==> src/rtl/sar_pkg.sv <==
// Shared types and defaults for the successive-approximation converter.
// Imported by the handshake interface, the step datapath and the FSM top.
package sar_pkg;

  localparam int N_DEF      = 8;
  localparam int SETTLE_DEF = 1;
  localparam int CNT_W      = 4;

  typedef enum logic [1:0] {
    IDLE,
    TRIAL,
    DONE_WAIT
  } state_e;

endpackage

==> src/rtl/sar_converter_if.sv <==
// Consumer-side start/end-of-conversion handshake and sample bus.
// master = consumer (drives soc), slave = converter.
interface sar_converter_if
  import sar_pkg::*;
#(
  parameter int N = N_DEF
);

  logic         soc;
  logic         eoc;
  logic [N-1:0] x;

  modport master (
    output soc,
    input  eoc,
    input  x
  );

  modport slave (
    input  soc,
    output eoc,
    output x
  );

endinterface

==> src/rtl/sar_step.sv <==
// SAR datapath: result register, one-hot trial mask and DAC code.
// load starts a conversion, step applies one comparator decision.
module sar_step #(
  parameter int N = 8
) (
  input  logic         clock,
  input  logic         reset,
  input  logic         load,
  input  logic         step,
  input  logic         cmp,
  output logic [N-1:0] result,
  output logic [N-1:0] res_nxt,
  output logic [N-1:0] dac,
  output logic         last
);

  localparam logic [N-1:0] MSB = {1'b1, {(N-1){1'b0}}};

  logic [N-1:0] res_q, res_d;
  logic [N-1:0] mask_q, mask_d;
  logic [N-1:0] dac_q, dac_d;

  always_comb begin
    res_d  = res_q;
    mask_d = mask_q;
    dac_d  = dac_q;
    if (load) begin
      res_d  = '0;
      mask_d = MSB;
      dac_d  = MSB;
    end else if (step) begin
      // cmp is only looked at here, so it may be X between decisions
      res_d  = cmp ? (res_q | mask_q) : res_q;
      mask_d = mask_q >> 1;
      dac_d  = res_d | mask_d;
    end
  end

  always_ff @(posedge clock or posedge reset) begin
    if (reset) begin
      res_q  <= '0;
      mask_q <= '0;
      dac_q  <= '0;
    end else begin
      res_q  <= res_d;
      mask_q <= mask_d;
      dac_q  <= dac_d;
    end
  end

  assign result  = res_q;
  assign res_nxt = res_d;
  assign dac     = dac_q;
  assign last    = mask_q[0];

endmodule

==> src/rtl/sar_converter.sv <==
// Successive-approximation A/D controller: FSM, settle timing and
// soc/eoc handshake around the sar_step datapath.
module sar_converter
  import sar_pkg::*;
#(
  parameter int N      = N_DEF,
  parameter int SETTLE = SETTLE_DEF
) (
  input  logic         clock,
  input  logic         reset,
  sar_converter_if.slave conv,
  output logic [N-1:0] dac,
  input  logic         cmp
);

  localparam logic [CNT_W-1:0] SET_LAST = CNT_W'(SETTLE);

  state_e           state_q, state_d;
  logic [CNT_W-1:0] cnt_q, cnt_d;
  logic             eoc_q, eoc_d;
  logic [N-1:0]     x_q, x_d;

  logic         load;
  logic         step;
  logic         last;
  logic [N-1:0] result;
  logic [N-1:0] res_nxt;

  sar_step #(
    .N (N)
  ) u_step (
    .clock   (clock),
    .reset   (reset),
    .load    (load),
    .step    (step),
    .cmp     (cmp),
    .result  (result),
    .res_nxt (res_nxt),
    .dac     (dac),
    .last    (last)
  );

  always_comb begin
    state_d = state_q;
    cnt_d   = cnt_q;
    eoc_d   = eoc_q;
    x_d     = x_q;
    load    = 1'b0;
    step    = 1'b0;
    unique case (state_q)
      IDLE: begin
        if (conv.soc) begin
          load    = 1'b1;
          eoc_d   = 1'b0;
          cnt_d   = '0;
          state_d = TRIAL;
        end
      end
      TRIAL: begin
        if (cnt_q == SET_LAST) begin
          step  = 1'b1;
          cnt_d = '0;
          if (last) begin
            // result must not reach x until the consumer drops soc
            if (!conv.soc) begin
              x_d     = res_nxt;
              eoc_d   = 1'b1;
              state_d = IDLE;
            end else begin
              state_d = DONE_WAIT;
            end
          end
        end else begin
          cnt_d = cnt_q + 1'b1;
        end
      end
      DONE_WAIT: begin
        if (!conv.soc) begin
          x_d     = result;
          eoc_d   = 1'b1;
          state_d = IDLE;
        end
      end
      default: state_d = IDLE;
    endcase
  end

  always_ff @(posedge clock or posedge reset) begin
    if (reset) begin
      state_q <= IDLE;
      cnt_q   <= '0;
      eoc_q   <= 1'b1;
      x_q     <= '0;
    end else begin
      state_q <= state_d;
      cnt_q   <= cnt_d;
      eoc_q   <= eoc_d;
      x_q     <= x_d;
    end
  end

  assign conv.eoc = eoc_q;
  assign conv.x   = x_q;

endmodule

==> src/flat_wrapper.sv <==
// flat-port wrapper written by rule: the top's interface ports become plain ports
module sar_converter_flat import sar_pkg::*;
#(
  parameter int N      = N_DEF,
  parameter int SETTLE = SETTLE_DEF
)
  (clock, reset, dac, cmp, conv_soc, conv_eoc, conv_x);
  sar_converter_if #(.N(N)) conv_i ();
  input  logic clock;
  input  logic reset;
  output logic [N-1:0] dac;
  input  logic cmp;
  input wire logic [$bits(conv_i.soc)-1:0] conv_soc;
  output wire logic [$bits(conv_i.eoc)-1:0] conv_eoc;
  output wire logic [$bits(conv_i.x)-1:0] conv_x;
  assign conv_i.soc = conv_soc;
  assign conv_eoc = conv_i.eoc;
  assign conv_x = conv_i.x;
  sar_converter #(.N(N), .SETTLE(SETTLE)) u_core (.clock(clock), .reset(reset), .conv(conv_i), .dac(dac), .cmp(cmp));
endmodule
==> config.mk <==
export PLATFORM = asap7
export DESIGN_NAME = sar_converter_flat
export DESIGN_NICKNAME = d
export VERILOG_FILES = /design/src/rtl/sar_pkg.sv /design/src/rtl/sar_converter_if.sv /design/src/rtl/sar_step.sv /design/src/rtl/sar_converter.sv /design/src/flat_wrapper.sv
export SDC_FILE = /design/constraint.sdc
export NUM_CORES = 1
export LEC_CHECK = 0
export ABC_AREA = 1
export BUFFER_PORTS_ARGS = -buffer_cell BUFx4_ASAP7_75t_R
export CORE_ASPECT_RATIO = 0.7
export CORE_MARGIN = 3
export CORE_UTILIZATION = 55
export CORNER = TC
export CTS_BUF_LIST = BUFx8_ASAP7_75t_R
export CTS_CLUSTER_DIAMETER = 15
export DETAILED_ROUTE_END_ITERATION = 12
export PLACE_DENSITY = 0.77
export SLEW_MARGIN = 40
export SYNTH_ARGS = -nofsm -noshare
export SYNTH_HDL_FRONTEND = slang
export SYNTH_HIERARCHICAL = 1
export SYNTH_MINIMUM_KEEP_SIZE = 0
export SYNTH_SLANG_ARGS = --single-unit
==> constraint.sdc <==
# times in ps, capacitances in fF
create_clock -name clock -period 680 [get_ports clock]
set_input_delay 68 -clock clock [delete_from_list [all_inputs] [get_ports clock]]
set_output_delay 68 -clock clock [all_outputs]
set_load 1 [all_outputs]
; Word-level counts from Yosys, hierarchy flattened
; Index checks and enable logic that the tools add are counted.
[word_totals]
out_inout_bits = 17
inputBits = 4
reg_bits = 39
[op_classes]
n_eq_ne = 8
add_sub_neg = 1
n_reduce_logical = 9
bitwise = 2
n_mux = 30
[op_table]
columns = op, n
row1 = 2-to-1 mux 8 bit, 11
row2 = case mux 8 bit (2 select lines), 1
row3 = 2-to-1 mux 2 bit, 5
row4 = 2-to-1 mux 1 bit, 8
row5 = 2-to-1 mux 4 bit, 2
row6 = != test 2 bit (second input constant), 4
row7 = OR 8 x 7 -> 8 bit, 1
row8 = OR 8 bit, 1
row9 = case mux 4 bit (2 select lines), 1
row10 = AND reduction 4 bit, 2
row11 = case mux 2 bit (3 select lines), 1
row12 = nonzero test 2 bit, 3
row13 = AND reduction 5 bit, 1
row14 = adder 4 x 1 -> 4 bit (second input constant), 1
row15 = == test 4 x 1 -> 1 bit (second input constant), 1
row16 = case mux 1 bit (3 select lines), 1
row17 = nonzero test 3 bit, 1
row18 = == test 2 x 1 -> 1 bit (second input constant), 1
row19 = == test 2 bit (second input constant), 1
row20 = logical NOT 2 bit, 1
row21 = != test 2 x 1 -> 1 bit (second input constant), 1
row22 = AND reduction 2 bit, 1

; Depth between registers and ports, before layout
; Gate-level depths: netlist of run 1.
[logic_depth]
depth_word = 9
mapped_depth = 11

; Cells and area by module
; The synthesis of run 1 kept the hierarchy.
[by_module_without_submodules]
columns = mod, seq_area_each_um2, cells_each, instances, area_each_um2
row1 = sar_step, 9.098, 116, 1, 18.123
row2 = sar_converter, 5.686, 119, 1, 16.388

; Worst setup path before layout of run 1
; Ideal clock, no wire load.
[synth_path]
path_kind = register -> register
start = reg u_core.state_q[1]
end = reg u_core.x_q[1] (netlist: u_core/conv.x[1])
t_arrival_ps = 296.7
setup_ps = 21.7
path_stages_with_launch = 12
t_required_ps = 658.3
slack_ps = 361.5
cell_sequence = DFFASRHQNx1 -> INVx2 -> NOR2x2 -> AND3x1 -> BUFx12f -> BUFx6f -> NAND2x1 -> AOI21x1 -> NAND2x1 -> NAND2x1 -> NAND3x1 -> NAND2x2
[synth_via]
elab_chain_len = 8
[synth_rtl]
columns = item, line
row1 = from (decl), sar_converter.sv:18  ; state_e state_q, state_d;
row2 = from (signal assigned), sar_converter.sv:95  ; state_q <= state_d;
row3 = == test 2 x 1 -> 1 bit, sar_converter.sv:50  ; unique case (state_q)
row4 = 2-to-1 mux 1 bit, sar_converter.sv:50
row5 = net u_core.step, sar_converter.sv:24  ; logic step;
row6 = 2-to-1 mux 8 bit, sar_step.sv:31  ; end else if (step) begin
row7 = 2-to-1 mux 8 bit, sar_step.sv:27  ; if (load) begin
row8 = net u_core.res_nxt[1], sar_converter.sv:27  ; logic [N-1:0] res_nxt;
row9 = 2-to-1 mux 8 bit, sar_converter.sv:65  ; if (!conv.soc) begin
row10 = 2-to-1 mux 8 bit, sar_converter.sv:63  ; if (last) begin
row11 = 2-to-1 mux 8 bit, sar_converter.sv:60  ; if (cnt_q == SET_LAST) begin
row12 = case mux 8 bit (2 select lines), sar_converter.sv:50
row13 = to (signal assigned), sar_converter.sv:93  ; x_q <= '0;
row14 = to (signal assigned), sar_converter.sv:98  ; x_q <= x_d;
row15 = to (decl), sar_converter.sv:21  ; logic [N-1:0] x_q, x_d;
; The timed path passes the listed nets, and every way through them passes these cells. The select of a mux whose other input is x is not followed.
; A chain may end at the register's enable or synchronous reset.

; Worst setup path after layout of run 1
[layout_path]
start = reg u_core.state_q[0]
end = reg u_core.x_q[7] (netlist: u_core/conv.x[7])
; The elaborated chain is that of the path after synthesis.

==> results of run 1 <==
==> per-stage QoR <==
step                      std cells  cell area (um^2)  hold WS, ps  setup WS [ps]
after global routing            341              39.7         49.6            275
after detailed placement        335              38.8         59.9            287
after global placement          330              38.1         60.1            278
after CTS                       341              39.7         48.9            287
final                           341              39.7         49.5            285
after floorplan                 272              36.1         56.0            362
==> Yosys cell counts (all sizes together) (2+ instances only) <==
master / count
NOR2: 13
AND3: 4
NAND2: 62
AO21: 9
NAND3: 8
NOR3: 2
DFFASRHQN: 39
AOI21: 11
BUF: 8
TIEHI: 2
AND2: 2
OAI21: 16
OR3: 7
INV: 41
OAI22: 8
==> worst register-to-register path, stage delays in order, from the launching register on <==
cell and delay (ps):
DFFASRHQNx1_ASAP7_75t_R 99, NOR2x2_ASAP7_75t_R 40, AND3x1_ASAP7_75t_R 60, BUFx4f_ASAP7_75t_R 38
BUFx4f_ASAP7_75t_R 30, INVx8_ASAP7_75t_R 12, AO21x1_ASAP7_75t_R 23, NOR2x1_ASAP7_75t_R 14
NAND2x1_ASAP7_75t_R 12, NAND2x1_ASAP7_75t_R 19, NAND3x1_ASAP7_75t_R 16, NAND2x2_ASAP7_75t_R 15
==> state kept, by name, summed over array words and instances (netlist names) <==
signal / cells
u_core/conv.x: 8
u_core/u_step/dac: 8
u_core/u_step/mask_q: 8
u_core/u_step/result: 8
u_core/cnt_q: 4
u_core/state_q: 2
u_core/conv.eoc: 1
==> logic make-up after synthesis <==
group / after synthesis
flip-flops: 39
other: 2
AND/OR/NAND/NOR: 100
buffers and inverters: 49
AO/OA/AOI/OAI: 45
==> worst min path at each step <==
stage	start	to	slack (ps)	cells after the start
2_1_floorplan	u_core/conv.eoc	u_core/conv.eoc	56	1
3_3_place_gp	u_core/conv.eoc	u_core/conv.eoc	60	1
3_5_place_dp	u_core/conv.eoc	u_core/conv.eoc	60	1
4_1_cts	conv_soc	u_core/state_q[1]	49	3
5_1_grt	conv_soc	u_core/state_q[1]	50	3
6_report	reset	u_core/u_step/result[7]	49	2
==> report_power, final <==
| group | switching [W] | leakage (nW) | total [W] | internal [W] |
|---|---|---|---|---|
| combinational | 0.000110 | 19.6 | 0.000187 | 0.0000775 |
| sequential | 0.0000258 | 6.20 | 0.000121 | 0.0000954 |
| clock | 0.0000214 | 1.22 | 0.0000468 | 0.0000253 |
| total | 0.000157 | 27.0 | 0.000355 | 0.000198 |
==> layer usage <==
| metal | vias to the layer above | track usage [%] | routed length (um) |
|---|---|---|---|
| M2 | 1160 | 8.75 | 232 |
| M1 | 810 | - | - |
| M4 | 14 | 1.25 | 50 |
| M6 | 0 | 0 | 0 |
| M7 | - | 0 | 0 |
| M3 | 110 | 7.40 | 290 |
| M5 | 0 | 0.486 | 5 |
==> cell type report <==
type | count | share of cell area (%)
inverter | 41 | 5.76
tie | 39 | 4.29
timing repair buffer | 25 | 6.83
sequential | 39 | 37.2
multi-input combinational | 145 | 40.2
clock buffer | 5 | 2.20
tap | 46 | 3.38
clock inverter | 1 | 0.110
==> impl_metrics.py, run 1 <==
metrics = {
    "synthesis": {
        "postSynthCellCount": 235,
        "ys_dominant_reg_cell": "DFFASRHQNx1_ASAP7_75t_R",
        "synth-xor-area-share_pct": 0,
        "synth_seq_area_share_pct": 42.8,
        "synthDominantAreaCellType": "DFFASRHQNx1_ASAP7_75t_R",
        "synthTopCellsByArea": "DFFASRHQNx1_ASAP7_75t_R 43%, NAND2x1_ASAP7_75t_R 11%, NAND2x2_ASAP7_75t_R 8.0%",
        "synthesis.area_um2": 34.5,
        "syn-mean-instance-area_um2": 0.147,
        "synth.lib_cells_used.distinct": 27,
        "synthAdderAreaFrac_pct": 0,
        "netlist.area_leader.share_pct": 42.8,
        "async_reset_ff_share_pct": 100,
        "synth_comb_area_leader": "simple AND/OR/NAND/NOR gates",
        "count_of_yosys_warnings_during_synthesis": 34,
        "synth_compound_area_share_pct": 15.1,
        "synth_simple_gate_area_share_pct": 31.2,
        "synth-seq-cells": 39,
    },
    "power": {
        "power.density_cell_area_mw_per_mm2": 8940,
        "total_power_w": 0.000355,
        "p_leak_nw": 27.0,
        "worst_ir_drop_vdd_v": 0.00393,
    },
    "timing": {
        "hold_violations": 0,
        "slew_viol_final": 0,
        "ratio_of_final_minimum_period_to_clock_period_pct": 58.1,
        "grt_setup_unrepaired": "no",
        "clock-skew-final_ps": 1.86,
        "minimum_clock_period_after_layout_ps": 395,
        "maxSlewHeadroom_pct": 56.6,
        "post_route_setup_tns_ps": 0,
        "final-setup-viol-count": 0,
        "worst_slew_pin_tran_ps": 139,
        "achievable-frequency_ghz": 2.53,
    },
    "clocking": {
        "clock-root-buffer": "BUFx8_ASAP7_75t_R",
        "worst_setup_hold_path_clk_slew_ps": 15,
        "cts_setup_buffers": 0,
        "hold_buffers": 0,
        "worstSkewPairLatency_ps": 47,
        "cts-buffers-inserted": 5,
        "h_tree_depth_reported_by_cts": 2,
        "tritoncts": "built",
        "cts_max_path_buffers": 2,
        "cts-resized-gates": 0,
        "tritoncts_num_sinks": 39,
    },
    "detailed_routing": {
        "postRouteAntennaNets": 0,
        "detail_route.first_pass.iterations": 3,
        "wl_um": 579,
        "remaining_drcs": 0,
        "drtIter0Drc": 57,
        "route.vias.total": 2094,
        "wl_per_instance_um": 1.70,
        "avgViaCountPerCell": 6.14,
    },
    "die": {
        "initial_core_util_pct": 59.1,
        "die_y_um": 12.6,
        "die_width_um": 15.5,
        "boundaryPins": 21,
        "dieArea_um2": 195,
        "core_um2": 58.3,
        "fp-row-count": 23,
    },
    "critical_path": {
        "critical_path_depth_in_cells": 11,
        "reg2reg_to": "u_core/conv.x[7]",
        "timing.critical_path.max_delay_family": "simple AND/OR/NAND/NOR gates",
        "worst-r2r-setup-slack_ps": 285,
        "crit_path_start": "u_core/state_q[0]",
        "crit_slowest_cell": "DFFASRHQNx1_ASAP7_75t_R",
        "crit_chain": "NOR2x2 > AND3x1 > BUFx4f > BUFx4f > INVx8 > AO21x1 > NOR2x1 > NAND2x1 > NAND2x1 > NAND3x1 > NAND2x2",
        "timing.setup.critical_path_class": "register to register",
        "bufs_and_invs_on_worst_path": 3,
        "worst_setup_path_endpoint": "u_core/conv.x[7]",
        "critical_path_peak_fanout": 9,
        "ff2ff_path_depth": 11,
        "start_kind": "register",
        "timing.critical_path.required_ps": 709,
        "worst-endpoint-arrival_ps": 424,
        "setup.worst_path.end_class": "register",
        "r2r_start": "u_core/state_q[0]",
        "cp_slowest_stage_delay_ps": 99,
    },
    "placed_design": {
        "place.detailed.hpwl_um": 467,
        "placement.io_buffers": 20,
        "gpl.final_weighted_congestion": 0.519,
    },
    "run_status": {
        "status": "complete, no violations",
    },
    "layout": {
        "layout.nets": 300,
        "final.fill_count": 334,
        "most_frequent_cells_in_the_layout": "43 x NAND2x1_ASAP7_75t_R, 39 x DFFASRHQNx1_ASAP7_75t_R, 39 x TIEHIx1_ASAP7_75t_R, 26 x INVx1_ASAP7_75t_R, 20 x BUFx4_ASAP7_75t_R",
        "antenna_cells_inserted": 0,
        "layout-drive-gt1-share_pct": 24.4,
        "layout.area.seq_um2": 14.8,
        "syn_to_final_growth_pct": 15.1,
        "final_core_utilization_pct": 68.1,
        "layout.cells.most_common": "NAND2x1_ASAP7_75t_R",
        "multiInputGateArea_um2": 16.0,
    },
    "global_routing": {
        "grt-ovfl-total": 0,
        "grt_pass1_wl_um": 965,
        "grt.total_usage_pct": 3.71,
        "grt_max_degree": 25,
        "via_count_of_the_first_global_routing_pass": 1956,
    },
    "worst_hold_path": {
        "timing.hold.worst.class": "primary input to asynchronous set/reset pin",
    },
    "flow_run": {
        "drv.max_cap_violation_count": 0,
    },
}
Power figures use the tool's default switching activity.
==> inputs of run 2 (changes only) <==
clock period = 370 ps   (was 680 ps; I/O delays follow)
==> run 2 against run 1 <==
Flip-flop and latch count unchanged. Sequential power increased by 83%. Clock skew increased by 0.42 ps. First-iteration DRC count decreased by 11%. Routed wire length decreased by 2.9%. Sequential share of layout area decreased by 0.082 points.
==> impl_metrics.py, run 2 (synthesis gave the netlist of run 1 again) <==
metrics = {
    "clocking": {
        "hold_buffers": 0,
        "cts-buffers-inserted": 5,
        "tritoncts_num_sinks": 39,
        "worst_setup_hold_path_clk_slew_ps": 15,
        "clock-root-buffer": "BUFx8_ASAP7_75t_R",
        "tritoncts": "built",
        "h_tree_depth_reported_by_cts": 2,
        "worstSkewPairLatency_ps": 48,
        "cts_max_path_buffers": 2,
        "cts_setup_buffers": 0,
        "cts-resized-gates": 0,
    },
    "global_routing": {
        "via_count_of_the_first_global_routing_pass": 1889,
        "grt-ovfl-total": 0,
        "grt_max_degree": 25,
        "grt.total_usage_pct": 3.59,
        "grt_pass1_wl_um": 935,
    },
    "detailed_routing": {
        "drtIter0Drc": 51,
        "wl_um": 562,
        "postRouteAntennaNets": 0,
        "detail_route.first_pass.iterations": 3,
        "route.vias.total": 2115,
        "wl_per_instance_um": 1.64,
        "remaining_drcs": 0,
        "avgViaCountPerCell": 6.18,
    },
    "worst_hold_path": {
        "timing.hold.worst.class": "primary input to asynchronous set/reset pin",
    },
    "run_status": {
        "status": "complete, no violations",
    },
    "layout": {
        "layout.cells.most_common": "NAND2x1_ASAP7_75t_R",
        "antenna_cells_inserted": 0,
        "final.fill_count": 316,
        "syn_to_final_growth_pct": 15.4,
        "layout.nets": 299,
        "most_frequent_cells_in_the_layout": "43 x NAND2x1_ASAP7_75t_R, 39 x DFFASRHQNx1_ASAP7_75t_R, 39 x TIEHIx1_ASAP7_75t_R, 26 x INVx1_ASAP7_75t_R, 20 x BUFx4_ASAP7_75t_R",
        "final_design_area_no_fill_um2": 39.8,
        "layout-drive-gt1-share_pct": 24.7,
        "cell_count_final_fillers_out": 342,
    },
    "critical_path": {
        "setup.worst_path.end_class": "register",
        "crit_chain": "INVx2 > NOR2x2 > AND3x1 > BUFx6f > INVx8 > AO21x1 > NOR2x1 > NAND2x1 > NAND2x1 > NAND3x1 > NAND2x2",
        "start_kind": "register",
        "crit_slowest_cell": "DFFASRHQNx1_ASAP7_75t_R",
        "timing.setup.critical_path_class": "register to register",
        "worst-r2r-setup-slack_ps": 34,
        "critical_path_peak_fanout": 18,
        "cp_slowest_stage_delay_ps": 76,
        "timing.critical_path.required_ps": 399,
        "worst-endpoint-arrival_ps": 365,
        "crit_top_cell": "NAND2x1_ASAP7_75t_R",
    },
    "placed_design": {
        "placement.io_buffers": 20,
        "gpl.final_weighted_congestion": 0.522,
        "place_inst": 334,
        "place.detailed.hpwl_um": 441,
        "place_area_um2": 38.5,
    },
    "power": {
        "power.switching_fraction_pct": 43.2,
        "total_power_w": 0.000669,
        "worst_ir_drop_vdd_v": 0.00694,
        "seq_power_share_pct": 33.1,
        "internal-power_w": 0.000380,
        "power.density_cell_area_mw_per_mm2": 16800,
        "p_leak_nw": 26.8,
        "power.share.clock_pct": 15.9,
        "power.combinational.fraction_pct": 51.0,
        "netSwitchingPower_w": 0.000289,
    },
    "timing": {
        "hold_violations": 0,
        "worst_slew_pin_tran_ps": 133,
        "grt_setup_unrepaired": "no",
        "achievable-frequency_ghz": 2.98,
        "maxSlewHeadroom_pct": 58.6,
        "slew_viol_final": 0,
        "ratio_of_final_minimum_period_to_clock_period_pct": 90.7,
        "holdWs_ps": 16.6,
        "minimum_clock_period_after_layout_ps": 336,
        "clock-skew-final_ps": 2.28,
        "post_route_setup_tns_ps": 0,
        "final-setup-viol-count": 0,
    },
    "die": {
        "die_width_um": 15.5,
        "dieArea_um2": 195,
        "boundaryPins": 21,
        "die_y_um": 12.6,
        "fp-row-count": 23,
        "core_um2": 58.3,
        "initial_core_util_pct": 59.1,
    },
    "flow_run": {
        "drv.max_cap_violation_count": 0,
    },
}
-- run 2: per-layer routing --
layer | wire, um | track usage [%]
M6 | 0 | 0
M2 | 235 | 8.84
M4 | 54 | 1.30
M7 | 0 | 0
M5 | 5 | 0.425
M3 | 267 | 6.75
-- run 2: metrics by stage --
step / util (%) / worst slack [ps]
after floorplan: - / 51.5
after global placement: 66.0 / 41.2
after detailed placement: 66.1 / 36.0
after CTS: 68.2 / 36.4
after global routing: 68.2 / 25.0
final: 68.2 / 34.4
-- run 2: layout make-up --
class                           instances  area, um^2  area share (%)
Clock buffer                            7        1.22            3.08
Clock inverter                          1      0.0437           0.110
Inverter                               41        2.29            5.75
Multi-Input combinational cell        145        16.0            40.1
Sequential cell                        39        14.8            37.1
Tap cell                               46        1.34            3.37
Tie cell                               39        1.71            4.28
Timing Repair Buffer                   24        2.45            6.15
-- run 2: final timing paths --
check	start	to	cells past startpoint
worst min-delay path	reset	u_core/u_step/result[6]	2
worst max-delay path	u_core/state_q[1]	u_core/conv.x[7]	11
min in group clock	conv_soc	u_core/state_q[1]	3
max in group asynchronous	reset	u_core/conv.eoc	2
worst min register to register	u_core/conv.eoc	u_core/conv.eoc	1
worst max register to register	u_core/state_q[1]	u_core/conv.x[7]	11
-- run 2: power by group through the flow --
stage | logic (W) | registers, W | clock network (W)
after CTS | 0.000345 | 0.000221 | 0.000108
after global routing | 0.000361 | 0.000224 | 0.000112
final | 0.000341 | 0.000221 | 0.000106
after detailed placement | 0.000345 | 0.000224 | 0
after floorplan | 0.000297 | 0.000218 | 0
after global placement | 0.000342 | 0.000224 | 0
-- run 2: worst max-delay path: cells and delay by family, from the launching register on --
kind,cells,cell delay (ps)
flops,1,76
buf+inv,3,72
simple gates,7,138
compound gates,1,24
==> inputs of run 3 (changes only) <==
CORE_MARGIN = 2   (was 3)
==> run 3 against run 2 <==
Worst hold slack gained 0.081 ps. Worst setup slack gained 0.50 ps. Count of clock-buffer cells in the layout decreased by 2. Flip-flop and latch count unchanged. Global-route usage increased by 1.4 points. Highest routed layer unchanged. Combinational power about the same. Routed wire length decreased by 5.0%. Sequential power about the same. Final cell count grew 0.29%. Via count about the same. Utilization is 0.27 points lower. Design area down 0.40%.
==> impl_metrics.py, run 3 (synthesis gave the netlist of run 1 again) <==
metrics = {
    "clocking": {
        "cts-resized-gates": 0,
        "hold_buffers": 0,
        "tritoncts_num_sinks": 39,
        "cts_setup_buffers": 0,
        "cts-buffers-inserted": 5,
        "tritoncts": "built",
        "clock-root-buffer": "BUFx8_ASAP7_75t_R",
        "worst_setup_hold_path_clk_slew_ps": 15,
        "worstSkewPairLatency_ps": 47,
        "h_tree_depth_reported_by_cts": 2,
        "cts_max_path_buffers": 2,
    },
    "critical_path": {
        "ff2ff_path_depth": 11,
        "critical_path_peak_fanout": 18,
        "setup.worst_path.end_class": "register",
        "worst-r2r-setup-slack_ps": 35,
        "start_kind": "register",
        "timing.critical_path.required_ps": 400,
        "timing.setup.critical_path_class": "register to register",
        "worst-endpoint-arrival_ps": 365,
    },
    "layout": {
        "syn_to_final_growth_pct": 14.9,
        "antenna_cells_inserted": 0,
        "layout.cells.most_common": "NAND2x1_ASAP7_75t_R",
        "most_frequent_cells_in_the_layout": "43 x NAND2x1_ASAP7_75t_R, 39 x DFFASRHQNx1_ASAP7_75t_R, 39 x TIEHIx1_ASAP7_75t_R, 27 x INVx1_ASAP7_75t_R, 20 x BUFx4_ASAP7_75t_R",
        "layout.nets": 300,
        "layout-drive-gt1-share_pct": 24.6,
        "final_design_area_no_fill_um2": 39.7,
        "final.fill_count": 329,
    },
    "detailed_routing": {
        "wl_per_instance_um": 1.56,
        "route.vias.total": 2117,
        "wl_um": 534,
        "remaining_drcs": 0,
        "avgViaCountPerCell": 6.17,
        "postRouteAntennaNets": 0,
        "detail_route.first_pass.iterations": 2,
        "drtIter0Drc": 77,
    },
    "timing": {
        "grt_setup_unrepaired": "no",
        "achievable-frequency_ghz": 2.98,
        "worst_slew_pin_tran_ps": 135,
        "holdWs_ps": 16.7,
        "hold_violations": 0,
        "final-setup-viol-count": 0,
        "minimum_clock_period_after_layout_ps": 335,
        "clock-skew-final_ps": 2.08,
        "maxSlewHeadroom_pct": 57.8,
        "ratio_of_final_minimum_period_to_clock_period_pct": 90.6,
        "slew_viol_final": 0,
        "post_route_setup_tns_ps": 0,
    },
    "global_routing": {
        "grt_pass1_wl_um": 923,
        "grt_max_degree": 25,
        "grt.total_usage_pct": 4.96,
        "grt-ovfl-total": 0,
        "via_count_of_the_first_global_routing_pass": 1986,
    },
    "placed_design": {
        "place_area_um2": 38.6,
        "gpl.final_weighted_congestion": 0.527,
        "place.detailed.hpwl_um": 427,
        "placement.io_buffers": 20,
    },
    "die": {
        "dieArea_um2": 143,
        "initial_core_util_pct": 59.1,
        "core_um2": 58.3,
        "boundaryPins": 21,
        "die_width_um": 13.5,
        "fp-row-count": 23,
        "die_y_um": 10.6,
    },
    "run_status": {
        "status": "complete, no violations",
    },
    "power": {
        "power.density_cell_area_mw_per_mm2": 16400,
        "worst_ir_drop_vdd_v": 0.00688,
        "p_leak_nw": 26.6,
    },
    "flow_run": {
        "drv.max_cap_violation_count": 0,
    },
    "worst_hold_path": {
        "timing.hold.worst.class": "primary input to asynchronous set/reset pin",
    },
}
## run 3: cell types whose count changed in the layout (fill, tap and decap cells not counted), sizes merged
cell,change
BUF,-1
INV,+2
## run 3: layer usage
| layer | track usage, % | wire, um | vias up |
|---|---|---|---|
| M7 | 0 | 0 | - |
| M4 | 1.89 | 51 | 17 |
| M2 | 11.5 | 213 | 1159 |
| M6 | 0 | 0 | 0 |
| M5 | 0.981 | 7 | 0 |
| M3 | 9.64 | 261 | 129 |
| M1 | - | - | 812 |
## run 3: metrics by stage
| step | power [W] | utilization [%] | worst slack, ps | cells |
|---|---|---|---|---|
| CTS | 0.000657 | 68.0 | 36.6 | 343 |
| detailed placement | 0.000568 | 66.2 | 34.8 | 335 |
| global route | 0.000679 | 68.0 | 23.5 | 343 |
| global placement | 0.000564 | 66.2 | 41.4 | 335 |
| floorplan | 0.000515 | - | 51.5 | 272 |
| finish | 0.000652 | 68.0 | 34.9 | 343 |
## run 3: worst max-delay path, cell delays in order, from the launching register on
cell and delay (ps):
DFFASRHQNx1_ASAP7_75t_R 76, INVx2_ASAP7_75t_R 28, NOR2x2_ASAP7_75t_R 29, AND3x1_ASAP7_75t_R 34, BUFx6f_ASAP7_75t_R 30, INVx8_ASAP7_75t_R 13
AO21x1_ASAP7_75t_R 24, NOR2x1_ASAP7_75t_R 15, NAND2x1_ASAP7_75t_R 12, NAND2x1_ASAP7_75t_R 17, NAND3x1_ASAP7_75t_R 16, NAND2x2_ASAP7_75t_R 15
## run 3: area by class of cell
type                            count  area [um^2]  share of cell area [%]
Sequential cell                    39         14.8                    37.3
Clock inverter                      3        0.146                   0.368
Inverter                           41         2.29                    5.77
Tap cell                           46         1.34                    3.38
Tie cell                           39         1.71                    4.30
Timing Repair Buffer               25         2.54                    6.40
Multi-Input combinational cell    145         16.0                    40.3
Clock buffer                        5        0.875                    2.21
## run 3: power by group
group,internal (W),switching (W)
combinational,0.000141,0.000200
sequential,0.000175,0.0000461
clock,0.0000477,0.0000416
## run 3: final timing paths
kind | from | end
setup / recovery | u_core/state_q[1] | u_core/conv.x[7]
hold reg to reg | u_core/conv.eoc | u_core/conv.eoc
max in group asynchronous | reset | u_core/conv.eoc
hold / removal | reset | u_core/u_step/result[6]
setup reg to reg | u_core/state_q[1] | u_core/conv.x[7]
min in group clock | conv_soc | u_core/state_q[1]
